File: src/rtl/seq_alu.sv
// Handshaked ALU with registered results: single-cycle logic/arith ops plus
// iterative unsigned multiply (shift/add) and restoring divide (shift/subtract).
module seq_alu #(
   parameter int unsigned WIDTH = 8
) (
   input  logic             clk,
   input  logic             rst,
   input  logic             in_valid,
   output logic             in_ready,
   input  logic [WIDTH-1:0] a,
   input  logic [WIDTH-1:0] b,
   input  logic [2:0]       op,
   output logic             out_valid,
   input  logic             out_ready,
   output logic [WIDTH-1:0] result,
   output logic [WIDTH-1:0] hi,
   output logic             zero,
   output logic             carry,
   output logic             negative,
   output logic             overflow,
   output logic             dbz
);

   localparam int unsigned CW = $clog2(WIDTH + 1);
   localparam logic [CW-1:0] LAST = CW'(WIDTH - 1);

   localparam logic [2:0] OP_ADD = 3'b000;
   localparam logic [2:0] OP_SUB = 3'b001;
   localparam logic [2:0] OP_AND = 3'b010;
   localparam logic [2:0] OP_OR  = 3'b011;
   localparam logic [2:0] OP_XOR = 3'b100;
   localparam logic [2:0] OP_SLT = 3'b101;
   localparam logic [2:0] OP_MUL = 3'b110;
   localparam logic [2:0] OP_DIV = 3'b111;

   typedef enum logic [1:0] {S_IDLE, S_BUSY, S_DONE} state_t;

   state_t           state_q, state_d;
   logic [CW-1:0]    cnt_q, cnt_d;
   logic             is_mul_q, is_mul_d;
   logic [WIDTH-1:0] opnd_q, opnd_d;
   logic [WIDTH-1:0] acc_hi_q, acc_hi_d;
   logic [WIDTH-1:0] acc_lo_q, acc_lo_d;
   logic             out_valid_q, out_valid_d;
   logic [WIDTH-1:0] result_q, result_d;
   logic [WIDTH-1:0] hi_q, hi_d;
   logic             zero_q, zero_d;
   logic             carry_q, carry_d;
   logic             negative_q, negative_d;
   logic             overflow_q, overflow_d;
   logic             dbz_q, dbz_d;

   logic [WIDTH:0]   add_w, sub_w, mul_sum, div_sh;
   logic [WIDTH-1:0] div_sub, mul_hi_n, mul_lo_n, div_hi_n, div_lo_n;
   logic [WIDTH-1:0] step_hi, step_lo;
   logic             mul_top, div_ge;
   logic             load;
   logic [WIDTH-1:0] fin_res, fin_hi;
   logic             fin_carry, fin_ovf, fin_dbz;

   always_comb begin
      state_d     = state_q;
      cnt_d       = cnt_q;
      is_mul_d    = is_mul_q;
      opnd_d      = opnd_q;
      acc_hi_d    = acc_hi_q;
      acc_lo_d    = acc_lo_q;
      out_valid_d = out_valid_q;
      result_d    = result_q;
      hi_d        = hi_q;
      zero_d      = zero_q;
      carry_d     = carry_q;
      negative_d  = negative_q;
      overflow_d  = overflow_q;
      dbz_d       = dbz_q;
      load        = 1'b0;
      fin_res     = '0;
      fin_hi      = '0;
      fin_carry   = 1'b0;
      fin_ovf     = 1'b0;
      fin_dbz     = 1'b0;

      add_w = {1'b0, a} + {1'b0, b};
      sub_w = {1'b0, a} - {1'b0, b};

      // MUL step: acc_lo holds the multiplier, shifted out LSB-first as product bits arrive
      mul_sum = {1'b0, acc_hi_q} + {1'b0, opnd_q};
      if (acc_lo_q[0]) {mul_top, mul_hi_n, mul_lo_n} = {1'b0, mul_sum, acc_lo_q[WIDTH-1:1]};
      else             {mul_top, mul_hi_n, mul_lo_n} = {2'b00, acc_hi_q, acc_lo_q[WIDTH-1:1]};

      // DIV step: acc_hi is the partial remainder, acc_lo shifts dividend out / quotient in
      div_sh   = {acc_hi_q, acc_lo_q[WIDTH-1]};
      div_ge   = div_sh >= {1'b0, opnd_q};
      div_sub  = div_sh[WIDTH-1:0] - opnd_q;
      div_hi_n = div_ge ? div_sub : div_sh[WIDTH-1:0];
      div_lo_n = {acc_lo_q[WIDTH-2:0], div_ge};

      step_hi = is_mul_q ? mul_hi_n : div_hi_n;
      step_lo = is_mul_q ? mul_lo_n : div_lo_n;

      unique case (state_q)
         S_IDLE: begin
            if (in_valid) begin
               if (op == OP_MUL || (op == OP_DIV && b != '0)) begin
                  state_d  = S_BUSY;
                  cnt_d    = '0;
                  is_mul_d = (op == OP_MUL);
                  opnd_d   = (op == OP_MUL) ? a : b;
                  acc_hi_d = '0;
                  acc_lo_d = (op == OP_MUL) ? b : a;
               end else begin
                  load = 1'b1;
                  unique case (op)
                     OP_ADD: begin
                        fin_res   = add_w[WIDTH-1:0];
                        fin_carry = add_w[WIDTH];
                        fin_ovf   = (a[WIDTH-1] == b[WIDTH-1]) && (add_w[WIDTH-1] != a[WIDTH-1]);
                     end
                     OP_SUB: begin
                        fin_res   = sub_w[WIDTH-1:0];
                        fin_carry = sub_w[WIDTH];
                        fin_ovf   = (a[WIDTH-1] != b[WIDTH-1]) && (sub_w[WIDTH-1] != a[WIDTH-1]);
                     end
                     OP_AND: fin_res = a & b;
                     OP_OR:  fin_res = a | b;
                     OP_XOR: fin_res = a ^ b;
                     OP_SLT: fin_res[0] = $signed(a) < $signed(b);
                     default: begin
                        fin_res = '1;
                        fin_hi  = a;
                        fin_dbz = 1'b1;
                     end
                  endcase
               end
            end
         end
         S_BUSY: begin
            acc_hi_d = step_hi;
            acc_lo_d = step_lo;
            cnt_d    = cnt_q + 1'b1;
            if (cnt_q == LAST) begin
               load      = 1'b1;
               fin_res   = step_lo;
               fin_hi    = step_hi;
               fin_carry = is_mul_q && (step_hi != '0);
            end
         end
         S_DONE: begin
            if (out_ready) begin
               state_d     = S_IDLE;
               out_valid_d = 1'b0;
            end
         end
         default: state_d = S_IDLE;
      endcase

      if (load) begin
         state_d     = S_DONE;
         out_valid_d = 1'b1;
         result_d    = fin_res;
         hi_d        = fin_hi;
         zero_d      = (fin_res == '0);
         carry_d     = fin_carry;
         negative_d  = fin_res[WIDTH-1];
         overflow_d  = fin_ovf;
         dbz_d       = fin_dbz;
      end
   end

   always_ff @(posedge clk or posedge rst) begin
      if (rst) begin
         state_q     <= S_IDLE;
         cnt_q       <= '0;
         is_mul_q    <= 1'b0;
         opnd_q      <= '0;
         acc_hi_q    <= '0;
         acc_lo_q    <= '0;
         out_valid_q <= 1'b0;
         result_q    <= '0;
         hi_q        <= '0;
         zero_q      <= 1'b0;
         carry_q     <= 1'b0;
         negative_q  <= 1'b0;
         overflow_q  <= 1'b0;
         dbz_q       <= 1'b0;
      end else begin
         state_q     <= state_d;
         cnt_q       <= cnt_d;
         is_mul_q    <= is_mul_d;
         opnd_q      <= opnd_d;
         acc_hi_q    <= acc_hi_d;
         acc_lo_q    <= acc_lo_d;
         out_valid_q <= out_valid_d;
         result_q    <= result_d;
         hi_q        <= hi_d;
         zero_q      <= zero_d;
         carry_q     <= carry_d;
         negative_q  <= negative_d;
         overflow_q  <= overflow_d;
         dbz_q       <= dbz_d;
      end
   end

   assign in_ready  = (state_q == S_IDLE) && !rst;
   assign out_valid = out_valid_q;
   assign result    = result_q;
   assign hi        = hi_q;
   assign zero      = zero_q;
   assign carry     = carry_q;
   assign negative  = negative_q;
   assign overflow  = overflow_q;
   assign dbz       = dbz_q;

endmodule
File: config.mk
export PLATFORM = ihp-sg13g2
export DESIGN_NAME = seq_alu
export DESIGN_NICKNAME = d
export VERILOG_FILES = /design/src/rtl/seq_alu.sv
export SDC_FILE = /design/constraint.sdc
export NUM_CORES = 1
export LEC_CHECK = 0
export BUFFER_PORTS_ARGS = -buffer_cell sg13g2_buf_2
export CORE_ASPECT_RATIO = 0.75
export CORE_UTILIZATION = 25
export DETAILED_ROUTE_END_ITERATION = 8
export GPL_ROUTABILITY_DRIVEN = 0
export PLACE_DENSITY_LB_ADDON = 0.2
export SYNTH_ARGS = -nofsm -noshare
export SYNTH_HDL_FRONTEND = slang
export SYNTH_SLANG_ARGS = --single-unit
File: constraint.sdc
create_clock -name clk -period 2.7 [get_ports clk]
set_clock_uncertainty 0.1 [all_clocks]
set_input_delay 0.135 -clock clk [delete_from_list [all_inputs] [get_ports clk]]
set_output_delay 0.135 -clock clk [all_outputs]
set_load 0.05 [all_outputs]
==> Word-level counts from Yosys, hierarchy flattened <==
Cells that the tools add are included.
{ "op_classes": {"add_sub_neg": 5, "n_mul": 0, "div": 0, "order_cmp": 2, "eq_ne": 20, "shifts": 0, "muxes": 52, "bitwise_logic": 3, "n_reduce_logical": 20} }
{ "ops": {"columns": ["cell", "n"], "rows": [
  ["8-bit two-way mux", 18],
  ["8-bit case mux with 2 select lines", 4],
  ["7-bit case mux with 6 select lines", 1],
  ["8-bit by 8-bit adder with 9-bit output", 2],
  ["1-bit two-way mux", 16],
  ["8-bit nonzero test", 2],
  ["3-bit equality test (second input constant)", 4],
  ["9-bit by 8-bit >= comparator with 1-bit output", 1],
  ["3-bit != test (second input constant)", 3],
  ["8-bit by 8-bit subtractor with 9-bit output", 1],
  ["8-bit AND", 1],
  ["8-bit logical NOT", 1],
  ["8-bit less-than comparator", 1],
  ["2-bit two-way mux", 4],
  ["4-bit two-way mux", 2],
  ["8-bit OR", 1],
  ["1-bit case mux with 2 select lines", 4],
  ["4-bit case mux with 2 select lines", 1],
  ["8-bit subtractor", 1],
  ["8-bit bitwise XOR", 1],
  ["3-bit by 2-bit equality test with 1-bit output (second input constant)", 2],
  ["2-bit != test (second input constant)", 3],
  ["1-bit case mux with 6 select lines", 1],
  ["2-bit case mux with 3 select lines", 1],
  ["other kinds (17)", 26]
]} }
{ "totals": {"regBits": 53, "latch_bits": 0, "mem_bits_rw": 0, "romBits": 0, "in_bits": 23, "out_inout_bits": 23, "word_cells": 116, "mem_count": 0} }

==> Longest topological paths before layout <==
Gate-level depths: netlist (run 1).
{ "depth": {"ltp_word": 8, "ltp_mapped": 11} }

==> Least setup slack after synthesis (run 1) <==
Ideal clock, no wire load.
{ "synth_path": {"path_kind": "register -> register", "from": "register opnd_q[0]", "to": "register zero_q (netlist: zero)", "arrival_ns": 1.414, "slack_ns": 1.068, "stages_incl_launch_ff": 11, "path_buffers": 1, "period_less_slack_ns": 1.632, "cell_sequence": "dfrbpq_1 nor2b_1 a221oi_1 nor4_1 a221oi_1 a21o_1 buf_8 o21ai_1 nand4_1 nor4_2 a21o_1"} }
{ "synth_between": {"elab_chain_cells": 6} }
{ "synth_rtl": {"columns": ["element", "line_no", "source"], "rows": [
  ["start, declared", "41", "logic [WIDTH-1:0] opnd_q, opnd_d;"],
  ["start signal, assigned", "190", "opnd_q <= opnd_d;"],
  ["8-bit by 8-bit adder with 9-bit output", "87", "mul_sum = {1'b0, acc_hi_q} + {1'b0, opnd_q};"],
  ["8-bit two-way mux", "88", "if (acc_lo_q[0]) {mul_top, mul_hi_n, mul_lo_n} = {1'b0, mul_sum, acc_lo_q[WIDTH-1:1]};"],
  ["8-bit two-way mux (*)", "99", "step_lo = is_mul_q ? mul_lo_n : div_lo_n;"],
  ["8-bit two-way mux (*)", "141", "if (cnt_q == LAST) begin"],
  ["8-bit case mux with 2 select lines (*)", "101", "unique case (state_q)"],
  ["8-bit logical NOT (*)", "162", "zero_d = (fin_res == '0);"],
  ["end signal, assigned", "196", "zero_q <= zero_d;"],
  ["end, declared", "47", "logic zero_q, zero_d;"]
]} }
Mark *: on every way between the ends. The rest lies on a longest branch, timed or not.
A chain may end at the register's enable or synchronous reset.

==> Worst setup path in the final report (run 1) <==
{ "layout_path": {"from": "register opnd_q[2]", "to": "register acc_hi_q[4]"} }
{ "layout_between": {"elab_chain_cells": 4} }
{ "layout_rtl": {"columns": ["element", "line_no", "source"], "rows": [
  ["8-bit subtractor (tied with other cells)", "94", "div_sub = div_sh[WIDTH-1:0] - opnd_q;"],
  ["8-bit two-way mux, on equally long branches", "95, 88", null],
  ["8-bit two-way mux (*)", "98", "step_hi = is_mul_q ? mul_hi_n : div_hi_n;"],
  ["8-bit case mux with 2 select lines (*)", "101", null],
  ["end signal, assigned", "191", "acc_hi_q <= acc_hi_d;"],
  ["end, declared", "42", "logic [WIDTH-1:0] acc_hi_q, acc_hi_d;"]
]} }
Marked as above.

==> impl_metrics.py, run 1 <==
metrics = {
    "finish": {
        "antenna-diode-count": 0,
        "syn2layout_area_growth_pct": 6.73,
        "regArea_mm2": 0.00255,
        "drive_gt1_share_pct": 8.91,
        "nets": 717,
        "multiInputGateArea_mm2": 0.00494,
        "final_cell_count_no_fill": 696,
        "nFillCells": 2267,
    },
    "drt": {
        "post_drt_via_cell_ratio": 6.47,
        "detailedRoute.firstPassIterationCount": 4,
        "vias": 4500,
        "antenna_left": 0,
        "drt-wirelength-per-cell_um": 31.1,
        "drt-initial-drc-count": 185,
        "route.detailed.drc": 0,
        "drt_wl_total_um": 21700,
    },
    "job": {
        "maxCapViolations": 0,
    },
    "global_routing": {
        "grt.overflow.total": 0,
        "gr-usage-all-layers_pct": 6.18,
        "wire_length_of_the_first_global_routing_pass_um": 32800,
        "antenna_found_initial": 0,
        "pin_count_of_the_biggest_net_entering_global_routing": 9,
        "grt_pass1_vias": 4762,
    },
    "placed_design": {
        "io_buffer_count": 45,
        "dp_hpwl_um": 18000,
        "placedCellCount": 682,
    },
    "cts": {
        "cts_inserted_buffers": 9,
        "cts_setup_buffers": 0,
        "tritoncts": "built",
        "clock_tree.htree_level_count": 3,
        "numClockSinks": 52,
        "clock_path_buffers": 2,
        "cts_hold_repair.buffers": 1,
        "clock_tree.root_cell": "sg13g2_buf_8",
        "path_clk_slew_ns": 0.03,
        "postCtsResizedCells": 0,
        "clkLatencyLatePin_ns": 0.18,
    },
    "worst_setup_path": {
        "critical_path.startpoint_type": "register",
        "criticalPathCategory": "register to register",
        "cp_max_fo": 8,
        "critical_path.startpoint": "opnd_q[2]$_DFFE_PP0P_",
        "worst_r2r_endpoint": "acc_hi_q[4]$_DFFE_PP0P_",
        "endpoint": "acc_hi_q[4]$_DFFE_PP0P_",
        "worst_ep_required_time_ns": 2.66,
        "timing.critical_path.to_type": "register",
        "start_of_the_worst_register_to_register_path": "opnd_q[2]$_DFFE_PP0P_",
        "worstPathArrival_ns": 2.12,
        "timing.reg2reg.worst_path_depth": 10,
        "regToRegSetupSlack_ns": 0.54,
    },
    "timing": {
        "maxSlewViolCount": 0,
        "timing.fmax_mhz": 464,
        "max-slew-margin-rel_pct": 79.5,
        "min_period_ns": 2.16,
        "final_min_period_over_clock_period_pct": 79.8,
        "max_slew.worst_pin.slew_ns": 0.515,
        "setup_repair_after_global_routing_missed_its_margin": "no",
        "fin_worst_hold_slack_ns": 0.0980,
        "finalHoldViolCount": 0,
        "fin_tns_setup_ns": 0,
        "pins_over_their_fanout_limit": 0,
        "setup_viol": 0,
    },
    "logic_synthesis": {
        "combinational_family_with_the_most_area_after_synthesis": "simple AND/OR/NAND/NOR gates",
        "synthXorXnorAreaFrac_pct": 5.68,
        "yosysWarningCount": 1,
        "synthesized_area_fraction_occupied_by_ao_oa_aoi_and_oai_cells_pct": 22.0,
        "synth.mux.area_fraction_pct": 5.77,
        "synth_top_cells_by_area": "sg13g2_dfrbpq_1, sg13g2_o21ai_1, sg13g2_nand2_1, sg13g2_mux2_1, sg13g2_a21oi_1",
        "seq_area_frac_synth_pct": 31.2,
        "postSynthNetCount": 662,
        "synth_simple_gate_area_share_pct": 27.0,
        "post_synth_inst_count": 639,
        "ys_types": 35,
        "ys_seq_elements": 52,
        "syn-mean-instance-area_um2": 12.8,
        "synth_top_cell_by_area": "sg13g2_dfrbpq_1",
        "area_of_the_mapped_netlist_mm2": 0.00817,
        "yosysTopAreaCellShare_pct": 31.2,
    },
    "pwr": {
        "p_leak_nw": 1500,
        "vdd.ir_drop.worst_uv": 4800,
        "power_density_mw_per_mm2": 450,
    },
    "floorplan": {
        "core_region_area_mm2": 0.0323,
        "ports_placed_on_the_boundary": 46,
        "floorplan.die.height_um": 192,
        "placementRows": 41,
        "nWellTaps": 0,
        "initial_utilization_pct": 25.3,
        "die-area_mm2": 0.0467,
        "die-width_um": 244,
    },
    "status": {
        "run_status": "finished clean",
    },
    "worst_hold_path": {
        "holdCritPathClass": "input port to register",
        "holdPathStages": 3,
    },
}
## stage by stage
stage,util [%],setup slack [ns],area (um2),total power [mW]
2_1_floorplan,-,1.07,8170,3.02
3_3_place_gp,26.2,0.541,8470,3.47
3_5_place_dp,26.2,0.497,8470,3.49
4_1_cts,27.0,0.475,8720,3.95
5_1_grt,27.0,0.282,8720,4.19
6_report,27.0,0.544,8720,3.92
## worst min path at each step
stage / slack (ns) / endpoint / startpoint
2_1_floorplan: 0.12 / state_q[1]$_DFFE_PP0P_ / out_ready
4_1_cts: 0.08 / hi[0]$_DFFE_PP0P_ / a[0]
5_1_grt: 0.11 / hi[0]$_DFFE_PP0P_ / a[0]
3_3_place_gp: 0.18 / result[2]$_DFFE_PP0P_ / result[2]$_DFFE_PP0P_
3_5_place_dp: 0.18 / result[2]$_DFFE_PP0P_ / result[2]$_DFFE_PP0P_
6_report: 0.1 / hi[0]$_DFFE_PP0P_ / a[0]
## area by class of cell
class                   instances  area share [%]
multi-input cells             498            56.7
flip-flops and latches         52            29.2
repair buffers                100            9.36
clock buffers                   9            2.43
inverters                      33            2.08
clock inverters                 4           0.250
## synth_stat cells
master and n:
sg13g2_nand2_2 1, sg13g2_a22oi_1 20, sg13g2_nor2_2 2, sg13g2_buf_4 4
sg13g2_a21oi_1 50, sg13g2_nand2b_1 19, sg13g2_nand3b_1 6, sg13g2_nand4_1 15
sg13g2_buf_2 9, sg13g2_buf_8 3, sg13g2_and3_2 1, sg13g2_buf_1 40
sg13g2_or3_1 1, sg13g2_xnor2_1 24, sg13g2_or4_1 1, sg13g2_nor4_2 1
sg13g2_dfrbpq_1 52, sg13g2_and2_1 15, sg13g2_nor3_1 10, sg13g2_nor2_1 54
sg13g2_nor4_1 6, sg13g2_a21o_1 12, sg13g2_inv_1 32, sg13g2_or2_1 9
sg13g2_nand2_1 74, sg13g2_nand3_1 20, sg13g2_mux2_1 26, sg13g2_xor2_1 8
sg13g2_inv_2 1, sg13g2_a221oi_1 10, sg13g2_nor2b_1 18, sg13g2_a21oi_2 1
sg13g2_and3_1 3, sg13g2_nand2b_2 1, sg13g2_o21ai_1 90
## worst max-delay path: stages, from the launching register on
cell	delay, ns
sg13g2_dfrbpq_1	0.23
sg13g2_buf_1	0.17
sg13g2_a221oi_1	0.31
sg13g2_nor4_1	0.12
sg13g2_a221oi_1	0.16
sg13g2_a21o_1	0.22
sg13g2_buf_1	0.19
sg13g2_nand3b_1	0.13
sg13g2_xnor2_1	0.13
sg13g2_mux2_1	0.15
sg13g2_a21o_1	0.12
## power breakdown
part,switching (mW),internal (mW),total [mW]
registers,0.226,1.46,1.68
logic,1.11,0.679,1.79
clock network,0.199,0.250,0.450
## sequential cells by signal, summed over array words and instances, names as in the netlist
signal / flops
acc_hi_q: 8
dbz: 1
out_valid: 1
is_mul_q: 1
opnd_q: 8
zero: 1
state_q: 2
overflow: 1
cnt_q: 4
result: 8
hi: 8
carry: 1
acc_lo_q: 8
## cell usage in the layout, fill, tap and decap left out, types with 2 or more instances in the layout
cell              n
sg13g2_o21ai_1   90
sg13g2_nand2_1   74
sg13g2_nor2_1    54
sg13g2_buf_1     54
sg13g2_dfrbpq_1  52
sg13g2_a21oi_1   50
sg13g2_buf_2     45
sg13g2_inv_1     36
sg13g2_mux2_1    26
sg13g2_xnor2_1   24
sg13g2_nand3_1   20
sg13g2_a22oi_1   20
sg13g2_nand2b_1  19
sg13g2_nor2b_1   18
sg13g2_nand4_1   15
sg13g2_and2_1    15
sg13g2_a21o_1    12
sg13g2_nor3_1    10
sg13g2_a221oi_1  10
sg13g2_or2_1      9
sg13g2_buf_8      9
sg13g2_xor2_1     8
sg13g2_nor4_1     6
sg13g2_nand3b_1   6
sg13g2_and3_1     3
sg13g2_nor2_2     2
## logic make-up (layout without fill, tap and decap cells)
kind of cell	after synthesis	in the layout
xor+xnor	32	32
mux	26	26
compound gates	183	183
buf+inv	89	146
flops	52	52
simple gates	257	257
## metal layers
metal	GRT usage, %	wire length, um	up-vias
Metal5	0	0	-
Metal1	-	-	2338
Metal4	0	284	0
Metal3	12.7	12200	56
Metal2	11.8	9220	2106
Note: power is estimated with default switching activity, not from simulation.
==> inputs of run 2 (changes only) <==
Clock period 2.7 ns to 1.9 ns, I/O delays scaled along.
==> run 2 against run 1 <==
  * Via count increased by 5.1%
  * Non-clock buffer count is 48 higher
  * Core utilization increased by 1.4 points
  * Sequential power is 39% higher
  * Cell area rose by 5.0%
  * Largest cell class unchanged
  * Combinational power up 58%
  * Maximum frequency is 21% higher
  * Clock-buffer cell count unchanged
  * Register-to-register slack got worse by 0.42 ns
==> impl_metrics.py, run 2 (same netlist as run 1, synthesis figures left out) <==
metrics = {
    "drt": {
        "detailedRoute.firstPassIterationCount": 4,
        "drt-initial-drc-count": 222,
        "drt_wl_total_um": 22500,
        "drt-wirelength-per-cell_um": 30.3,
        "antenna_left": 0,
        "route.detailed.drc": 0,
        "post_drt_via_cell_ratio": 6.36,
        "vias": 4730,
    },
    "timing": {
        "setup_repair_after_global_routing_missed_its_margin": "no",
        "max_slew.worst_pin.slew_ns": 0.462,
        "finalHoldViolCount": 0,
        "pins_over_their_fanout_limit": 0,
        "timing.fmax_mhz": 562,
        "postLayoutSetupSlackWorst_ns": 0.122,
        "min_period_ns": 1.78,
        "final_min_period_over_clock_period_pct": 93.6,
        "max-slew-margin-rel_pct": 81.6,
        "setup_viol": 0,
        "fin_tns_setup_ns": 0,
        "fin_worst_hold_slack_ns": 0.0906,
        "maxSlewViolCount": 0,
    },
    "cts": {
        "cts_inserted_buffers": 9,
        "clock_path_buffers": 2,
        "clock_tree.root_cell": "sg13g2_buf_8",
        "clkLatencyLatePin_ns": 0.18,
        "tritoncts": "built",
        "numClockSinks": 52,
        "path_clk_slew_ns": 0.03,
        "clock_tree.htree_level_count": 3,
    },
    "floorplan": {
        "die-area_mm2": 0.0467,
        "placementRows": 41,
        "initial_utilization_pct": 25.3,
        "floorplan.die.height_um": 192,
        "die-width_um": 244,
        "nWellTaps": 0,
        "core_region_area_mm2": 0.0323,
        "ports_placed_on_the_boundary": 46,
    },
    "status": {
        "run_status": "finished clean",
    },
    "pwr": {
        "vdd.ir_drop.worst_uv": 13700,
        "p_leak_nw": 1470,
        "power.total_mw": 5.80,
        "power_density_mw_per_mm2": 633,
    },
    "worst_setup_path": {
        "worstPathArrival_ns": 1.73,
        "critical_path.startpoint_type": "register",
        "crit_path_frequent_cell": "sg13g2_o21ai_1",
        "critical_path.startpoint": "acc_hi_q[0]$_DFFE_PP0P_",
        "critPathBufInv": 1,
        "worst_path_max_delay_cell": "sg13g2_dfrbpq_1",
        "critical-path-top-delay-family": "compound AO/OA/AOI/OAI gates",
        "criticalPathCategory": "register to register",
        "worst_ep_required_time_ns": 1.85,
        "critical_path.max_stage_delay_ns": 0.22,
        "cp_max_fo": 6,
        "timing.critical_path.to_type": "register",
        "cp_cell_sequence": "nand2b_1 > a21oi_1 > a21oi_2 > a221oi_1 > a21o_2 > buf_2 > nand2_1 > xnor2_1 > o21ai_1 > o21ai_1",
        "start_of_the_worst_register_to_register_path": "acc_hi_q[0]$_DFFE_PP0P_",
    },
    "job": {
        "maxCapViolations": 0,
    },
    "finish": {
        "final_cell_count_no_fill": 744,
        "regArea_mm2": 0.00255,
        "nets": 765,
        "drive_gt1_share_pct": 11.0,
        "layout.cell_area.non_filler_mm2": 0.00916,
        "syn2layout_area_growth_pct": 12.1,
        "utilization_pct": 28.4,
        "multiInputGateArea_mm2": 0.00497,
        "nFillCells": 2289,
        "most-common-layout-cells": "sg13g2_buf_1, sg13g2_o21ai_1, sg13g2_nand2_1, sg13g2_nor2_1, sg13g2_buf_2",
        "layout_commonest_cell": "sg13g2_buf_1",
        "antenna-diode-count": 0,
    },
    "global_routing": {
        "pin_count_of_the_biggest_net_entering_global_routing": 9,
        "grt_pass1_vias": 4926,
        "gr-usage-all-layers_pct": 6.35,
        "grt.overflow.total": 0,
        "wire_length_of_the_first_global_routing_pass_um": 33900,
        "antenna_found_initial": 0,
    },
    "placed_design": {
        "placedCellCount": 726,
        "dp_hpwl_um": 18700,
        "io_buffer_count": 45,
        "pre_cts_ws_ns": 0.0313,
        "instance_area_after_placement_mm2": 0.00885,
    },
    "worst_hold_path": {
        "holdCritPathClass": "input port to async pin",
    },
}
[run 2: cell count changes in the layout (fill, tap and decap cells not counted), moves of 2 or more]
| cell | change |
|---|---|
| sg13g2_a21oi_2 | +2 |
| sg13g2_dfrbpq_1 | -2 |
| sg13g2_dfrbpq_2 | +2 |
| sg13g2_buf_4 | +2 |
| sg13g2_a21oi_1 | -2 |
| sg13g2_buf_1 | +37 |
| sg13g2_buf_8 | +2 |
| sg13g2_buf_2 | +7 |
[run 2: area by class of cell]
class | instances | area share, %
Multi-Input combinational cell | 498 | 54.2
Sequential cell | 52 | 27.9
Clock buffer | 9 | 2.32
Timing Repair Buffer | 148 | 13.4
Clock inverter | 4 | 0.238
Inverter | 33 | 2.00
[run 2: report_power, final]
| group | total [mW] | switching [mW] | internal (mW) |
|---|---|---|---|
| sequential | 2.33 | 0.254 | 2.07 |
| clock | 0.639 | 0.283 | 0.355 |
| combinational | 2.83 | 1.73 | 1.10 |
[run 2: repair_timing]
item                                    in CTS  in global routing
hold buffers                                 1                  0
gates resized for setup                      0                 10
setup buffers                                0                  4
endpoints found under the hold margin        1                  0
endpoints found under the setup margin       0                 17
[run 2: worst paths after layout]
kind / endpoint / slack (ns) / depth (start not counted)
hold / removal: dbz$_DFFE_PP0P_ / 0.09 / 2
setup reg to reg: acc_hi_q[0]$_DFFE_PP0P_ / 0.12 / 10
max in group asynchronous: acc_hi_q[2]$_DFFE_PP0P_ / 1.04 / 5
setup / recovery: acc_hi_q[0]$_DFFE_PP0P_ / 0.12 / 10
min in group clk: hi[3]$_DFFE_PP0P_ / 0.09 / 3
hold reg to reg: result[6]$_DFFE_PP0P_ / 0.19 / 2
[run 2: routing by layer]
| metal | share of wire (%) | track usage [%] | wire [um] |
|---|---|---|---|
| Metal2 | 43 | 12.6 | 9730 |
| Metal3 | 55 | 12.7 | 12400 |
| Metal4 | 1.3 | 0.00935 | 294 |
| Metal5 | 0.44 | 0 | 98 |
[run 2: worst reg2reg max path: cells and delay by family, from the launching register on]
family,cells,stage delay [ns]
XOR/XNOR,1,0.10
AND/OR/NAND/NOR,2,0.16
buffers and inverters,1,0.11
AO/OA/AOI/OAI,6,0.95
flip-flops,1,0.22
==> inputs of run 3 (changes only) <==
Settings changed: CORE_MARGIN from default to 30.
==> run 3 against run 2 <==
  * Flip-flop and latch count unchanged
  * Die area increased by 25%
  * Combinational power decreased by 2%
  * Maximum frequency increased by 0.14%
  * Highest routed layer is now Metal4
==> impl_metrics.py, run 3 (same netlist as run 1, synthesis figures left out) <==
metrics = {
    "worst_setup_path": {
        "start_of_the_worst_register_to_register_path": "opnd_q[1]$_DFFE_PP0P_",
        "regToRegSetupSlack_ns": 0.12,
        "cp_max_fo": 8,
        "worstPathArrival_ns": 1.72,
        "worst_r2r_endpoint": "acc_hi_q[2]$_DFFE_PP0P_",
        "timing.critical_path.to_type": "register",
        "criticalPathCategory": "register to register",
        "critical_path.startpoint_type": "register",
        "worst_ep_required_time_ns": 1.84,
        "timing.reg2reg.worst_path_depth": 10,
    },
    "floorplan": {
        "initial_utilization_pct": 25.3,
        "placementRows": 41,
        "floorplan.die.height_um": 217,
        "nWellTaps": 0,
        "die-area_mm2": 0.0582,
        "core_region_area_mm2": 0.0323,
        "ports_placed_on_the_boundary": 46,
        "die-width_um": 269,
    },
    "cts": {
        "clkLatencyLatePin_ns": 0.18,
        "numClockSinks": 52,
        "clock_tree.root_cell": "sg13g2_buf_8",
        "clock_tree.htree_level_count": 3,
        "cts_inserted_buffers": 9,
        "path_clk_slew_ns": 0.03,
        "tritoncts": "built",
        "clock_path_buffers": 2,
    },
    "drt": {
        "post_drt_via_cell_ratio": 6.36,
        "drt_wl_total_um": 22500,
        "antenna_left": 0,
        "drt-initial-drc-count": 199,
        "detailedRoute.firstPassIterationCount": 4,
        "route.detailed.drc": 0,
        "vias": 4735,
        "drt-wirelength-per-cell_um": 30.3,
    },
    "finish": {
        "utilization_pct": 28.3,
        "antenna-diode-count": 0,
        "layout.cell_area.non_filler_mm2": 0.00914,
        "syn2layout_area_growth_pct": 11.9,
        "layout_commonest_cell": "sg13g2_o21ai_1",
        "most-common-layout-cells": "sg13g2_o21ai_1, sg13g2_buf_1, sg13g2_nand2_1, sg13g2_buf_2, sg13g2_nor2_1",
        "drive_gt1_share_pct": 12.0,
        "nets": 765,
        "final_cell_count_no_fill": 744,
    },
    "global_routing": {
        "wire_length_of_the_first_global_routing_pass_um": 34100,
        "grt_pass1_vias": 5010,
        "antenna_found_initial": 0,
        "grt.overflow.total": 0,
        "pin_count_of_the_biggest_net_entering_global_routing": 9,
        "gr-usage-all-layers_pct": 5.02,
    },
    "timing": {
        "max_slew.worst_pin.slew_ns": 0.463,
        "fin_worst_hold_slack_ns": 0.0557,
        "finalHoldViolCount": 0,
        "pins_over_their_fanout_limit": 0,
        "timing.fmax_mhz": 563,
        "maxSlewViolCount": 0,
        "max-slew-margin-rel_pct": 81.5,
        "final_min_period_over_clock_period_pct": 93.4,
        "min_period_ns": 1.78,
        "setup_viol": 0,
    },
    "pwr": {
        "power_density_mw_per_mm2": 633,
        "vdd.ir_drop.worst_uv": 12000,
        "p_leak_nw": 1470,
    },
    "placed_design": {
        "placedCellCount": 723,
        "io_buffer_count": 45,
        "dp_hpwl_um": 18800,
        "instance_area_after_placement_mm2": 0.00879,
    },
    "worst_hold_path": {
        "min_delay_worst_endpoint": "hi[0]$_DFFE_PP0P_",
        "hold_start": "a[0]",
        "holdCritPathClass": "input port to register",
        "holdPathStages": 3,
    },
    "job": {
        "maxCapViolations": 0,
    },
    "status": {
        "run_status": "finished clean",
    },
}
-- run 3: cell types whose count changed in the layout (fill, tap and decap cells not counted), moves of 2 or more --
cell             change
sg13g2_buf_8         -2
sg13g2_dfrbpq_1      -4
sg13g2_buf_2         +5
sg13g2_buf_1         -2
sg13g2_dfrbpq_2      +4
-- run 3: worst max-delay path by stage --
stage | end | slack (ns) | cells past startpoint | from
floorplan | zero$_DFFE_PP0P_ | 0.27 | 10 | opnd_q[0]$_DFFE_PP0P_
global placement | zero$_DFFE_PP0P_ | 0.03 | 11 | b[1]
detailed placement | hi[1]$_DFFE_PP0P_ | -0.008 | 10 | opnd_q[1]$_DFFE_PP0P_
CTS | hi[1]$_DFFE_PP0P_ | 0.04 | 10 | opnd_q[1]$_DFFE_PP0P_
global route | acc_hi_q[2]$_DFFE_PP0P_ | -0.008 | 10 | opnd_q[1]$_DFFE_PP0P_
finish | acc_hi_q[2]$_DFFE_PP0P_ | 0.12 | 10 | opnd_q[1]$_DFFE_PP0P_
-- run 3: routing by layer --
layer | wire, um | vias to the layer above | global-route usage, %
Metal4 | 334 | 0 | 0.00732
Metal2 | 9630 | 2223 | 9.64
Metal1 | - | 2444 | -
Metal5 | 0 | - | 0
Metal3 | 12600 | 68 | 10.3
-- run 3: worst max-delay path: stages (launching register included) --
cell             delay, ns
sg13g2_dfrbpq_2       0.21
sg13g2_nand2b_1       0.13
sg13g2_a221oi_1       0.19
sg13g2_nor4_1         0.10
sg13g2_a221oi_1       0.15
sg13g2_a21o_2         0.21
sg13g2_buf_2          0.13
sg13g2_a21oi_1        0.07
sg13g2_nand2b_1       0.09
sg13g2_mux2_1         0.16
sg13g2_o21ai_1        0.10
-- run 3: metrics by stage --
step                      power [mW]  setup WS [ns]  TNS (ns)
after floorplan                 4.29          0.268         0
after global placement          5.05         0.0330         0
after detailed placement        5.06       -0.00846  -0.00846
after CTS                       5.72         0.0446         0
after global routing            6.15       -0.00839   -0.0170
final                           5.79          0.125         0
-- run 3: final cells by class --
cell class	instances	area, um2
clock buffers	9	212
clock inverters	4	21.8
fillers	2284	23100
inverters	33	181
multi-input cells	498	4980
flip-flops and latches	52	2560
repair buffers	148	1190
-- run 3: repair_timing --
| item | in CTS | in global routing |
|---|---|---|
| gates cloned | 0 | 0 |
| hold endpoints to repair | 1 | 0 |
| gates resized for setup | 1 | 14 |
| endpoints found under the setup margin | 2 | 14 |
| setup buffers | 0 | 8 |
| pin swaps | 0 | 14 |
| hold buffers | 1 | 0 |
-- run 3: report_power, final --
part	switching (mW)	internal, mW	total [mW]
sequential	0.286	2.08	2.37
clock	0.280	0.355	0.637
combinational	1.68	1.10	2.78
